--- src/rtl/multi_strobe_sync_pkg.sv ---
// Shared definitions for the multi-channel strobe synchroniser.
//   EDGE_* : per-channel edge-select codes carried on the mode bus
//   clog2  : counter width helper, never returns less than 1
package multi_strobe_sync_pkg;

  localparam logic [1:0] EDGE_NONE = 2'b00;
  localparam logic [1:0] EDGE_RISE = 2'b01;
  localparam logic [1:0] EDGE_FALL = 2'b10;
  localparam logic [1:0] EDGE_BOTH = 2'b11;

  function automatic int clog2(input int value);
    int r;
    r = 1;
    while ((1 << r) < value) r++;
    return r;
  endfunction

endpackage

--- src/rtl/strobe_sync_ch.sv ---
// One strobe channel: synchroniser -> glitch filter -> edge qualifier ->
// fixed-width pulse generator, plus sticky overrun flag and event counter.
// Ports:
//   clk_sys, rst : clock, synchronous active-high reset
//   strb_i       : asynchronous strobe input
//   en           : channel enable (gates pulse, count and overrun)
//   mode         : edge select (EDGE_NONE/RISE/FALL/BOTH)
//   clr          : clears overrun flag and event counter
//   pulse_o      : registered output pulse, polarity set by ACTIVE_LOW
//   overrun_o    : sticky, qualified edge seen while a pulse was running
//   evt_cnt_o    : wrapping count of enabled qualified edges
module strobe_sync_ch
  import multi_strobe_sync_pkg::*;
#(
  parameter int SYNC_STAGES = 2,
  parameter int FILT_LEN    = 2,
  parameter int PULSE_W     = 1,
  parameter bit IDLE_LEVEL  = 1'b1,
  parameter bit ACTIVE_LOW  = 1'b1,
  parameter int CNT_W       = 8
) (
  input  logic             clk_sys,
  input  logic             rst,
  input  logic             strb_i,
  input  logic             en,
  input  logic [1:0]       mode,
  input  logic             clr,
  output logic             pulse_o,
  output logic             overrun_o,
  output logic [CNT_W-1:0] evt_cnt_o
);

  localparam int FCW = clog2(FILT_LEN + 1);
  localparam int PCW = clog2(PULSE_W + 1);
  // The filter accepts the new level on the cycle its counter would reach FILT_LEN.
  localparam logic [FCW-1:0] FILT_LAST  = FCW'(FILT_LEN - 1);
  localparam logic [PCW-1:0] PULSE_LOAD = PCW'(PULSE_W);
  localparam logic           PULSE_ON   = ~ACTIVE_LOW;

  logic [SYNC_STAGES-1:0] sync_q, sync_d;
  logic                   f_q, f_d;
  logic [FCW-1:0]         filt_cnt_q, filt_cnt_d;
  logic [PCW-1:0]         pulse_cnt_q, pulse_cnt_d;
  logic                   pulse_q, pulse_d;
  logic                   ovr_q, ovr_d;
  logic [CNT_W-1:0]       cnt_q, cnt_d;

  logic s;
  logic toggle;
  logic qual;
  logic fire;
  logic busy;

  always_comb begin
    sync_d     = {sync_q[SYNC_STAGES-2:0], strb_i};
    s          = sync_q[SYNC_STAGES-1];
    f_d        = f_q;
    filt_cnt_d = '0;
    toggle     = 1'b0;
    // Any return of s to f drops the counter, discarding a short excursion.
    if (s != f_q) begin
      if (filt_cnt_q == FILT_LAST) begin
        f_d    = ~f_q;
        toggle = 1'b1;
      end else begin
        filt_cnt_d = filt_cnt_q + 1'b1;
      end
    end

    // Qualification looks at the direction of the toggle (new level of f),
    // so a mode change alone can never produce an edge.
    case (mode)
      EDGE_NONE: qual = 1'b0;
      EDGE_RISE: qual = toggle & f_d;
      EDGE_FALL: qual = toggle & ~f_d;
      EDGE_BOTH: qual = toggle;
      default:   qual = 1'b0;
    endcase

    fire = qual & en;
    busy = (pulse_cnt_q != '0);

    // No retrigger: an edge during a running pulse only raises overrun.
    if (!en)               pulse_cnt_d = '0;
    else if (fire && !busy) pulse_cnt_d = PULSE_LOAD;
    else if (busy)         pulse_cnt_d = pulse_cnt_q - 1'b1;
    else                   pulse_cnt_d = '0;

    // Gating with en makes a mid-pulse disable take effect on the next edge.
    pulse_d = (en && busy) ? PULSE_ON : ~PULSE_ON;

    if (clr) begin
      ovr_d = 1'b0;
      cnt_d = '0;
    end else begin
      ovr_d = ovr_q | (fire & busy);
      cnt_d = fire ? cnt_q + 1'b1 : cnt_q;
    end
  end

  always_ff @(posedge clk_sys) begin
    if (rst) begin
      sync_q      <= {SYNC_STAGES{IDLE_LEVEL}};
      f_q         <= IDLE_LEVEL;
      filt_cnt_q  <= '0;
      pulse_cnt_q <= '0;
      pulse_q     <= ~PULSE_ON;
      ovr_q       <= 1'b0;
      cnt_q       <= '0;
    end else begin
      sync_q      <= sync_d;
      f_q         <= f_d;
      filt_cnt_q  <= filt_cnt_d;
      pulse_cnt_q <= pulse_cnt_d;
      pulse_q     <= pulse_d;
      ovr_q       <= ovr_d;
      cnt_q       <= cnt_d;
    end
  end

  assign pulse_o   = pulse_q;
  assign overrun_o = ovr_q;
  assign evt_cnt_o = cnt_q;

endmodule

--- src/rtl/multi_strobe_sync.sv ---
// N-channel strobe synchroniser / pulse generator. Each channel is an
// independent strobe_sync_ch; this level only slices the buses.
// Ports:
//   clk_sys, rst : clock, synchronous active-high reset
//   strb_i[N_CH] : asynchronous strobes;  en[N_CH] : per-channel enables
//   mode[2*N_CH] : edge select, channel c at [2c+1:2c]
//   clr          : clears all overrun flags and event counters
//   pulse_o, overrun_o : per-channel outputs
//   evt_cnt_o    : event counters, channel c at [CNT_W*(c+1)-1:CNT_W*c]
module multi_strobe_sync
  import multi_strobe_sync_pkg::*;
#(
  parameter int N_CH        = 4,
  parameter int SYNC_STAGES = 2,
  parameter int FILT_LEN    = 2,
  parameter int PULSE_W     = 1,
  parameter bit IDLE_LEVEL  = 1'b1,
  parameter bit ACTIVE_LOW  = 1'b1,
  parameter int CNT_W       = 8
) (
  input  logic                  clk_sys,
  input  logic                  rst,
  input  logic [N_CH-1:0]       strb_i,
  input  logic [N_CH-1:0]       en,
  input  logic [2*N_CH-1:0]     mode,
  input  logic                  clr,
  output logic [N_CH-1:0]       pulse_o,
  output logic [N_CH-1:0]       overrun_o,
  output logic [N_CH*CNT_W-1:0] evt_cnt_o
);

  for (genvar c = 0; c < N_CH; c++) begin : g_ch
    strobe_sync_ch #(
      .SYNC_STAGES(SYNC_STAGES),
      .FILT_LEN   (FILT_LEN),
      .PULSE_W    (PULSE_W),
      .IDLE_LEVEL (IDLE_LEVEL),
      .ACTIVE_LOW (ACTIVE_LOW),
      .CNT_W      (CNT_W)
    ) u_ch (
      .clk_sys  (clk_sys),
      .rst      (rst),
      .strb_i   (strb_i[c]),
      .en       (en[c]),
      .mode     (mode[2*c +: 2]),
      .clr      (clr),
      .pulse_o  (pulse_o[c]),
      .overrun_o(overrun_o[c]),
      .evt_cnt_o(evt_cnt_o[CNT_W*c +: CNT_W])
    );
  end

endmodule

--- config.mk ---
export PLATFORM = asap7
export DESIGN_NAME = multi_strobe_sync
export DESIGN_NICKNAME = d
export VERILOG_FILES = /design/src/rtl/multi_strobe_sync_pkg.sv /design/src/rtl/strobe_sync_ch.sv /design/src/rtl/multi_strobe_sync.sv
export SDC_FILE = /design/constraint.sdc
export NUM_CORES = 1
export LEC_CHECK = 0
export ABC_AREA = 1
export BUFFER_PORTS_ARGS = -buffer_cell BUFx2_ASAP7_75t_R
export CORE_MARGIN = 1.2
export CORE_UTILIZATION = 52
export CORNER = TC
export DETAILED_ROUTE_END_ITERATION = 6
export PLACE_DENSITY = 0.82
export RECOVER_POWER = 50
export SYNTH_ARGS = -nofsm -noshare
export SYNTH_HDL_FRONTEND = slang
export SYNTH_SLANG_ARGS = --single-unit
--- constraint.sdc ---
# times in ps, capacitances in fF
create_clock -name clk_sys -period 230 [get_ports clk_sys]
set_input_delay 11.5 -clock clk_sys [delete_from_list [all_inputs] [get_ports clk_sys]]
set_output_delay 11.5 -clock clk_sys [all_outputs]
set_load 10 [all_outputs]
==> Word-level counts from Yosys, hierarchy flattened <==
Index checks and enable logic that the tools add are counted.
{ "classes": {"n_addsub": 12, "multipliers": 0, "div_mod_pow": 0, "magnitude_cmp": 0, "n_eq_ne": 20, "shifts": 0, "muxes": 32, "bitwise_logic": 36, "n_reduce_logical": 25} }
{ "ops": {"columns": ["operator", "count"], "rows": [
  ["adder 8 x 1 -> 8 bit, second input constant", 4],
  ["2-to-1 mux 1 bit", 28],
  ["AND 1 bit", 16],
  ["== test 2 x 1 -> 1 bit, second input constant", 8],
  ["== test 2 bit, second input constant", 8],
  ["inverter 1 bit", 16],
  ["one-hot mux 1 bit (4 select lines)", 4],
  ["OR reduction 3 bit", 4],
  ["OR reduction 2 bit", 5],
  ["adder 2 x 1 -> 2 bit, second input constant", 4],
  ["logical AND 1 bit", 8],
  ["logical NOT 2 bit", 4],
  ["logical NOT 1 bit", 4],
  ["!= test 1 bit", 4],
  ["bitwise OR 1 bit", 4],
  ["subtractor 1 bit, second input constant", 4]
]} }
{ "word_totals": {"reg_bits": 64, "latch_bits": 0, "ramBits": 0, "romBits": 0, "inputBits": 19, "output_inout_bits": 40, "n_memories": 0} }

==> Longest topological paths before layout <==
Gate-level depths: netlist of the first run.
{ "depth": {"depth_word": 9, "depth_mapped": 8} }

==> Hierarchy <==
Synthesis of the first run repeated with hierarchy kept, for this count alone.
{ "hier_totals": {"hier_cells": 408, "area_unflattened_um2": 50.738} }
{ "modules_own_cells": {"columns": ["mod", "instances", "cells_per_inst", "area_per_inst_um2", "seq_area_each_um2"], "rows": [
  ["strobe_sync_ch", 4, 102, 12.685, 4.666]
]} }

==> Least setup slack after synthesis of the first run <==
Ideal clock, no wire load.
{ "synth_timing": {"path_type": "reg2reg", "startpoint": "reg g_ch[2].u_ch.cnt_q[2]", "endpoint": "reg g_ch[2].u_ch.cnt_q[6]", "setup_time_ps": 20.5, "arrival_time_ps": 224.1, "slack_ps": -14.6, "path_stages_with_launch": 7, "n_path_buf": 0, "path_cell_list": "DFFHQNx1 INVx1 NAND2x1 NOR3x1 NAND2x1 OAI21x1 NOR2x2"} }
{ "synth_via": {"elab_chain_cells": 1} }
{ "synth_rtl": {"columns": ["element", "line_no", "text"], "rows": [
  ["from (decl)", "strobe_sync_ch.sv:46", "logic [CNT_W-1:0] cnt_q, cnt_d;"],
  ["from (signal assigned)", "strobe_sync_ch.sv:117", "cnt_q <= cnt_d;"],
  ["adder 8 x 1 -> 8 bit", "strobe_sync_ch.sv:97", "cnt_d = fire ? cnt_q + 1'b1 : cnt_q;"]
]} }
Every way passes these cells.
A chain may end at the register's enable or synchronous reset.

==> Worst setup path in the final report of the first run <==
{ "layout_timing": {"startpoint": "reg g_ch[0].u_ch.filt_cnt_q[0]", "endpoint": "reg g_ch[0].u_ch.cnt_q[0]"} }
{ "layout_via": {"elab_chain_cells": 7, "elab_cells_between_ends": 10, "cone_classes": "eq/ne (1); mux (5); bitwise (4)"} }
{ "layout_rtl": {"columns": ["element", "line_no", "text"], "rows": [
  ["from (decl)", "strobe_sync_ch.sv:42", "logic [FCW-1:0] filt_cnt_q, filt_cnt_d;"],
  ["from (signal assigned)", "strobe_sync_ch.sv:113", "filt_cnt_q <= filt_cnt_d;"],
  ["== test 2 x 1 -> 1 bit (*)", "strobe_sync_ch.sv:62", "if (filt_cnt_q == FILT_LAST) begin"],
  ["2-to-1 mux 1 bit", "strobe_sync_ch.sv:62", null],
  ["2-to-1 mux 1 bit", "strobe_sync_ch.sv:61", "if (s != f_q) begin"],
  ["inverter 1 bit", "strobe_sync_ch.sv:75", "EDGE_FALL: qual = toggle & ~f_d;"],
  ["AND 1 bit", "strobe_sync_ch.sv:75", null],
  ["one-hot mux 1 bit (4 select lines) (*)", "strobe_sync_ch.sv:72", "case (mode)"],
  ["AND 1 bit (*)", "strobe_sync_ch.sv:80", "fire = qual & en;"],
  ["to (signal assigned)", "strobe_sync_ch.sv:117", null],
  ["to (decl)", "strobe_sync_ch.sv:46", null]
]} }
Mark *: on every way between the ends. The rest lies on a longest branch, timed or not.

==> summary.txt, run 1 <==
Run status
  • Outcome: complete, but fails checks
  • Violated checks: negative setup slack

Critical path
  • Capture point of the worst reg-to-reg path: g_ch[0].u_ch.evt_cnt_o[0]$_SDFFE_PP0P_
  • CP Launch Type: register
  • Worst path arrival time: approximately 280 ps
  • Worst-path maximum fanout: 8
  • Critical path class: reg2reg
  • Reg2Reg Launch Point: g_ch[0].u_ch.filt_cnt_q[0]$_SDFF_PP0_
  • Worst setup EP type: register
  • Flop-to-flop setup slack: -4 ps
  • Worst R2R Path Depth: 9
  • Required @ worst endpoint: roughly 280 ps

Final layout
  • Layout cell share with drive strength beyond 1: 39.73%
  • NumNets Final: between 500 and 600
  • Multi-input logic area: ~28 µm²
  • Register area: between 15 and 20 µm²
  • Filler cell count in the final layout: ~520
  • # diodes: 0
  • Cell area after layout: 64.47 µm²
  • Final design utilization: around two thirds
  • Synthesis-to-layout area growth: 24.95%

STA
  • Final Max Slew Viols: 0
  • PnR worst setup slack: -3.588 ps
  • RSZ-0062 raised after global routing: true
  • Hold Violations, Final: 0
  • Tmin final: around 230 ps
  • Period utilization: 101.6%
  • Setup-failing EPs final: 12
  • Max-slew headroom: between 60% and 70%
  • Worst Skew: 6.773 ps
  • Post-Route Setup TNS: -14.89 ps
  • Fmax: between 4 and 5 GHz
  • Worst slew pin tran: about 110 ps
  • Final hold slack: 3.358 ps

Synthesis
  • Synth Instances: roughly 410
  • Synth top area share: 36.17%
  • Synth area leader: DFFHQNx1
  • Post-synth cell types: 22
  • Avg Cell Area, Syn: about 0.13 µm²
  • Ys async rst share: 0%
  • Post-Syn Nets: 430
  • Sequential area share after synthesis: 36.17%
  • Top post-synthesis cells by area: DFFHQNx1, NAND2x1, AOI21x1
  • Warnings, synthesis: 1
  • #FFs+latches synth: 64
  • Top FF cell, synth: DFFHQNx1
  • Area of the mapped netlist: between 50 and 60 µm²

Clock network
  • Number of buffers created by CTS: 9
  • Clock latency at the later pin of the worst-skew pair: 63 ps
  • CTS H-Tree Depth: 3
  • TritonCTS clock tree: done
  • Root Driver: BUFx2
  • Clock Path Buffers: 2
  • Clk sinks: 64
  • Clk pin slew, worst setup/hold paths: about 34 ps

Hold path
  • Min-delay src: mode[6]
  • Worst hold stages: 5
  • Hold WC Path Type: in2reg
  • Hold endpoint: g_ch[3].u_ch.busy$_SDFF_PP0_

Routing
  • Post-DR wirelength/cell: 1.453 µm
  • First DRT Iteration DRCs: 38
  • Residual DRC: 0
  • Detailed-route via count: between 3,000 and 4,000
  • Total Wirelength: 869 µm
  • Routed Antenna Nets: 0
  • Vias/cell: approximately 5.8
  • Drt pass-1 iters: 4

Power
  • Switch share: 22.61%
  • Flop pwr share: roughly half
  • Power share of the clock group: a little over two fifths
  • Internal Pwr Total: ~0.51 mW
  • Peak VDD IR: roughly 0.0042 V
  • Psw: between 0.1 and 0.15 mW
  • Pleak: 62.10 nW
  • Power density cells: between 10,000 and 15,000 mW/mm²
  • Power share of the combinational group: roughly 7%

Placement
  • Post-DP Area: around 58 µm²
  • Gpl congestion: around 0.53
  • PortBufs: 58
  • Post-DP HPWL: roughly 640 µm

Global routing
  • Largest net degree at the start of global routing: 14
  • GRT overflow: 0
  • Global-route wire length before repair: roughly 1500 µm
  • Total GRT Usage: slightly above 7%
  • Vias in the first global route: ~3,500

Floorplan
  • Die Wd: approximately 12 µm
  • Row Count: 36
  • Area of the core: between 90 and 100 µm²
  • Die ar.: ~150 µm²
  • Initial Util: about 54%
  • Die Ht: 12.36 µm
  • Top Ports: a little under 60

Flow run
  • Max-cap violations: 0
[layer usage]
layer,global-route usage (%),vias up,wire [µm]
M1,-,1470,-
M2,14.76,1817,316
M3,15.46,130,450
M4,2.358,40,69
M5,2.756,0,33
M6,0,0,0
M7,0,-,0
[critical path, cell delays in order (launching register included)]
cell	delay [ps]
DFFHQNx1	63
BUFx3	27
NOR2x2	13
NOR2x1	13
OAI21x1	22
INVx2	10
OAI21x1	14
BUFx6f	28
NAND2x2	11
AOI21x1	11
[how the worst max path moves through the flow]
stage / startpoint / endpoint / slack (ps)
after floorplan: g_ch[2].u_ch.filt_cnt_q[1]$_SDFF_PP0_ / g_ch[2].u_ch.evt_cnt_o[4]$_SDFFE_PP0P_ / -1
after global placement: g_ch[3].u_ch.filt_cnt_q[0]$_SDFF_PP0_ / g_ch[3].u_ch.evt_cnt_o[4]$_SDFFE_PP0P_ / 5
after detailed placement: g_ch[2].u_ch.filt_cnt_q[1]$_SDFF_PP0_ / g_ch[2].u_ch.evt_cnt_o[4]$_SDFFE_PP0P_ / 0.9
after CTS: g_ch[1].u_ch.filt_cnt_q[1]$_SDFF_PP0_ / g_ch[1].u_ch.evt_cnt_o[7]$_SDFFE_PP0P_ / -0.4
after global routing: g_ch[2].u_ch.filt_cnt_q[1]$_SDFF_PP0_ / g_ch[2].u_ch.evt_cnt_o[6]$_SDFFE_PP0P_ / -12
final: g_ch[0].u_ch.filt_cnt_q[0]$_SDFF_PP0_ / g_ch[0].u_ch.evt_cnt_o[0]$_SDFFE_PP0P_ / -4
[layout by cell type, fill, tap and decap left out]
cell      Yosys  routed
BUFx10        0       4
BUFx3         4      26
INVx1        61      58
OR2x2         4       4
XOR2x2       20      20
BUFx6f        2       9
INVx5         0       1
NOR3x1       12      12
NAND2x2       4      13
AO21x1        4       4
AND3x1        8       8
NOR2x1       30      28
AOI21x1      48      48
OA21x2        4       4
BUFx2         9      90
BUFx24        0       1
OAI21x1      24      24
NOR2x2        7       9
NAND2x1      72      63
AND2x2        8       8
NAND3x1       8       8
INVx2        16      19
DFFHQNx1     64      64
INVx3         1       1
[Yosys cell counts, types with 4 or more instances]
library cell  number
NAND2x1           72
INVx2             16
NAND2x2            4
BUFx2              9
BUFx3              4
AND3x1             8
NAND3x1            8
XOR2x2            20
AOI21x1           48
NOR3x1            12
OR2x2              4
INVx1             61
NOR2x1            30
AND2x2             8
OAI21x1           24
OA21x2             4
DFFHQNx1          64
NOR2x2             7
AO21x1             4
[sequential cells by signal, indices dropped and copies added, names as in the netlist]
register              flops
g_ch.u_ch.evt_cnt_o      32
g_ch.u_ch.filt_cnt_q      8
g_ch.u_ch.sync_q          8
g_ch.u_ch.busy            4
g_ch.u_ch.f_q             4
g_ch.u_ch.overrun_o       4
g_ch.u_ch.pulse_o         4
[power by group through the flow]
stage	clock network (mW)	registers (mW)	logic, mW
6_report	0.284	0.331	0.0451
5_1_grt	0.296	0.331	0.0475
4_1_cts	0.287	0.331	0.0438
3_5_place_dp	0	0.346	0.0351
3_3_place_gp	0	0.346	0.0347
2_1_floorplan	0	0.346	0.0258
[timing repair]
item                                   in CTS  in global routing
setup buffers                               6                  7
endpoints found under the hold margin      26                  3
pin swaps                                   2                 13
setup endpoints to repair                  15                 38
hold buffers                               25                  3
cloned                                      0                  1
gates resized for setup                     1                 17
[final cells by class]
type                       instances  share of cell area [%]
sequential                        64                   28.95
tap                               72                   3.256
multi-input combinational        253                   44.19
timing repair buffer             115                   14.61
inverter                          78                   5.767
clock inverter                     1                  0.1583
clock buffer                      15                   3.076
[logic make-up after synthesis]
family	share of synthesized area, %
flops	36.17
buf+inv	9.862
xor+xnor	6.216
simple gates	30.01
compound gates	17.75
[metrics by stage]
stage          setup slack [ps]  total power [mW]  std cells
2_1_floorplan            -1.200            0.3715        411
3_3_place_gp              4.510            0.3805        540
3_5_place_dp             0.9462            0.3810        540
4_1_cts                 -0.4401            0.6614        587
5_1_grt                  -11.70            0.6742        598
6_report                 -3.588            0.6597        598
No activity file was read; power rests on OpenSTA's default activity.
==> run 2, diff against run 1 <==
--- a/config.mk
+++ b/config.mk
@@ -8,10 +8,10 @@
 export ABC_AREA = 1
 export BUFFER_PORTS_ARGS = -buffer_cell BUFx2_ASAP7_75t_R
 export CORE_MARGIN = 1.2
-export CORE_UTILIZATION = 52
+export CORE_UTILIZATION = 58
 export CORNER = TC
 export DETAILED_ROUTE_END_ITERATION = 6
-export PLACE_DENSITY = 0.82
+export PLACE_DENSITY = 0.86
 export RECOVER_POWER = 50
 export SYNTH_ARGS = -nofsm -noshare
 export SYNTH_HDL_FRONTEND = slang
==> constraint.sdc (replaced) <==
# times in ps, capacitances in fF
create_clock -name clk_sys -period 250 [get_ports clk_sys]
set_input_delay 12.5 -clock clk_sys [delete_from_list [all_inputs] [get_ports clk_sys]]
set_output_delay 12.5 -clock clk_sys [all_outputs]
set_load 10 [all_outputs]
==> summary.txt, run 2 (synthesized netlist as in run 1, its figures left out) <==
Placement
  • Dpl cells: 532 (was 540)
  • Post-DP HPWL: 642.7 µm (was 640.9 µm)
  • Worst slack, placed: 3.226 ps (was 0.9462 ps)
  • Gpl congestion: 0.5338 (unchanged)
  • PortBufs: 58 (unchanged)

Hold path
  • Hold endpoint: g_ch[2].u_ch.evt_cnt_o[1]$_SDFFE_PP0P_ (was g_ch[3].u_ch.busy$_SDFF_PP0_)
  • Worst hold stages: 5 (unchanged)
  • Min-delay src: clr (was mode[6])
  • Hold WC Path Type: in2reg (unchanged)

Global routing
  • Global-route wire length before repair: 1434 µm (was 1464 µm)
  • GRT overflow: 0 (unchanged)
  • Total GRT Usage: 7.791% (was 7.267%)
  • Largest net degree at the start of global routing: 15 (was 14)
  • Vias in the first global route: 3,421 (was 3,545)

Routing
  • Post-DR wirelength/cell: 1.453 µm (about the same)
  • Routed Antenna Nets: 0 (unchanged)
  • Residual DRC: 0 (unchanged)
  • First DRT Iteration DRCs: 66 (was 38)
  • Drt pass-1 iters: 3 (was 4)
  • Detailed-route via count: 3,380 (was 3,457)
  • Total Wirelength: 837 µm (was 869 µm)
  • Vias/cell: 5.868 (was 5.781)

Critical path
  • CP Buf/Inv Count: 3 (unchanged)
  • Worst-path maximum fanout: 8 (unchanged)
  • Worst R2R Path Depth: 9 (unchanged)
  • Required @ worst endpoint: 297 ps (was 276 ps)
  • Capture point of the worst reg-to-reg path: g_ch[1].u_ch.evt_cnt_o[7]$_SDFFE_PP0P_ (was g_ch[0].u_ch.evt_cnt_o[0]$_SDFFE_PP0P_)
  • Flop-to-flop setup slack: 11 ps (was -4 ps)
  • Critical path class: reg2reg (unchanged)
  • CP Launch Type: register (unchanged)
  • Reg2Reg Launch Point: g_ch[1].u_ch.filt_cnt_q[0]$_SDFF_PP0_ (was g_ch[0].u_ch.filt_cnt_q[0]$_SDFF_PP0_)
  • CP delay by family, top: flip-flops (was buffers and inverters)
  • Worst-path cell chain: INVx2 > NAND2x1 > NOR2x1 > OAI21x1 > INVx2 > OAI21x1 > BUFx6f > NAND2x1 > AOI21x1 (was BUFx3 > NOR2x2 > NOR2x1 > OAI21x1 > INVx2 > OAI21x1 > BUFx6f > NAND2x2 > AOI21x1)
  • Worst path arrival time: 286 ps (was 279 ps)
  • Worst setup EP type: register (unchanged)
  • Crit path max-delay cell type: DFFHQNx1 (unchanged)
  • Crit-path max cell delay: 71 ps (was 63 ps)
  • Number of cells on the critical path: 9 (unchanged)

Final layout
  • Most common cell after layout, fill and taps aside: BUFx2 (unchanged)
  • # diodes: 0 (unchanged)
  • Commonest cells after routing, fill and taps aside: BUFx2, NAND2x1, DFFHQNx1 (was BUFx2, DFFHQNx1, NAND2x1)
  • Synthesis-to-layout area growth: 18.65% (was 24.95%)
  • NumNets Final: 522 (was 540)
  • Max reg flops: 32 (unchanged)
  • Layout cell share with drive strength beyond 1: 34.06% (was 39.73%)
  • Final std cells w/o fill: 576 (was 598)
  • Final design utilization: 71.39% (was 67.12%)

Floorplan
  • Die ar.: 140.0 µm² (was 152.8 µm²)
  • Row Count: 34 (was 36)
  • Initial Util: 60.17% (was 53.72%)
  • Top Ports: 59 (unchanged)
  • Die Ht: 11.83 µm (was 12.36 µm)
  • Die Wd: 11.83 µm (was 12.36 µm)
  • Area of the core: 85.76 µm² (was 96.05 µm²)

Power
  • Power density cells: 9157 mW/mm² (was 10,230 mW/mm²)
  • Power share of the clock group: 38.8% (was 43.0%)
  • Peak VDD IR: 0.003051 V (was 0.004197 V)
  • Switch share: 23.18% (was 22.61%)
  • Pleak: 55.35 nW (was 62.10 nW)
  • Power share of the combinational group: 6.8% (about the same)
  • Flop pwr share: 54.4% (was 50.2%)
  • Internal Pwr Total: 0.4306 mW (was 0.5105 mW)
  • Psw: 0.1300 mW (was 0.1491 mW)

STA
  • Tmin final: 238.9 ps (was 233.6 ps)
  • Post-Route Setup TNS: 0 ps (was -14.89 ps)
  • Setup-failing EPs final: 0 (was 12)
  • Worst Skew: 5.411 ps (was 6.773 ps)
  • RSZ-0062 raised after global routing: false (was true)
  • Fmax: 4.185 GHz (was 4.281 GHz)
  • Final Max Slew Viols: 0 (unchanged)
  • Hold Violations, Final: 0 (unchanged)
  • Period utilization: 95.57% (was 101.6%)
  • Worst slew pin tran: 107.9 ps (was 109.0 ps)
  • PnR worst setup slack: 11.07 ps (was -3.588 ps)
  • Final hold slack: 6.164 ps (was 3.358 ps)
  • Max-slew headroom: 66.28% (was 65.95%)

Clock network
  • Clock latency at the later pin of the worst-skew pair: 62 ps (was 63 ps)
  • Clk pin slew, worst setup/hold paths: 33 ps (was 34 ps)
  • Clock Path Buffers: 2 (unchanged)
  • Clk sinks: 64 (unchanged)
  • CTS H-Tree Depth: 3 (unchanged)
  • Number of buffers created by CTS: 9 (unchanged)
  • TritonCTS clock tree: done (unchanged)
  • Root Driver: BUFx2 (unchanged)

Run status
  • Outcome: finished, final reports clean (was complete, but fails checks)

Flow run
  • Max-cap violations: 0 (unchanged)
==> run 2: tightest hold or removal path, delay by kind of cell <==
family	cells	cell delay [ps]
buf+inv	3	50
compound gates	1	12
simple gates	1	9
==> run 2: cell type report <==
cell class,count,area [µm²]
Tap cell,68,1.983
Multi-Input combinational cell,253,27.67
Fill cell,475,24.54
Sequential cell,64,18.66
Clock buffer,16,1.691
Inverter,78,3.660
Timing Repair Buffer,97,7.552
==> run 2: how the worst max path moves through the flow <==
stage,start,endpoint,slack (ps)
5_1_grt,g_ch[0].u_ch.filt_cnt_q[0]$_SDFF_PP0_,g_ch[0].u_ch.evt_cnt_o[4]$_SDFFE_PP0P_,2
3_5_place_dp,g_ch[3].u_ch.filt_cnt_q[1]$_SDFF_PP0_,g_ch[3].u_ch.evt_cnt_o[4]$_SDFFE_PP0P_,3
6_report,g_ch[1].u_ch.filt_cnt_q[0]$_SDFF_PP0_,g_ch[1].u_ch.evt_cnt_o[7]$_SDFFE_PP0P_,11
3_3_place_gp,g_ch[1].u_ch.filt_cnt_q[1]$_SDFF_PP0_,g_ch[1].u_ch.evt_cnt_o[4]$_SDFFE_PP0P_,8
4_1_cts,g_ch[1].u_ch.filt_cnt_q[0]$_SDFF_PP0_,g_ch[1].u_ch.evt_cnt_o[4]$_SDFFE_PP0P_,0.7
2_1_floorplan,g_ch[2].u_ch.evt_cnt_o[2]$_SDFFE_PP0P_,g_ch[2].u_ch.evt_cnt_o[6]$_SDFFE_PP0P_,5
==> run 2: routing by layer <==
metal,GRT usage [%],share of wire (%),routed length (µm),up-vias
M1,-,-,-,1434
M2,16.34,37,311,1769
M3,16.11,51,424,134
M4,2.691,7.6,64,43
M5,2.750,4.5,38,0
M6,0,0,0,0
M7,0,0,0,-
==> run 2: timing repair <==
action	CTS	global route
setup buffers	0	4
setup endpoints to repair	0	31
hold buffers	22	2
resized for setup	0	0
endpoints found under the hold margin	22	4
==> run 2: per-stage QoR <==
step,cell area (µm²),power [mW]
floorplan,51.60,0.3417
global placement,57.42,0.3500
detailed placement,57.42,0.3505
CTS,60.71,0.5614
global route,61.22,0.5764
finish,61.22,0.5606
==> run 2: power by group through the flow <==
stage          Sequential (mW)  Clock [mW]  Combinational (mW)
2_1_floorplan            0.318           0              0.0237
3_3_place_gp             0.318           0              0.0318
3_5_place_dp             0.318           0              0.0322
4_1_cts                  0.305       0.219              0.0379
5_1_grt                  0.305       0.231              0.0404
6_report                 0.305       0.217              0.0383
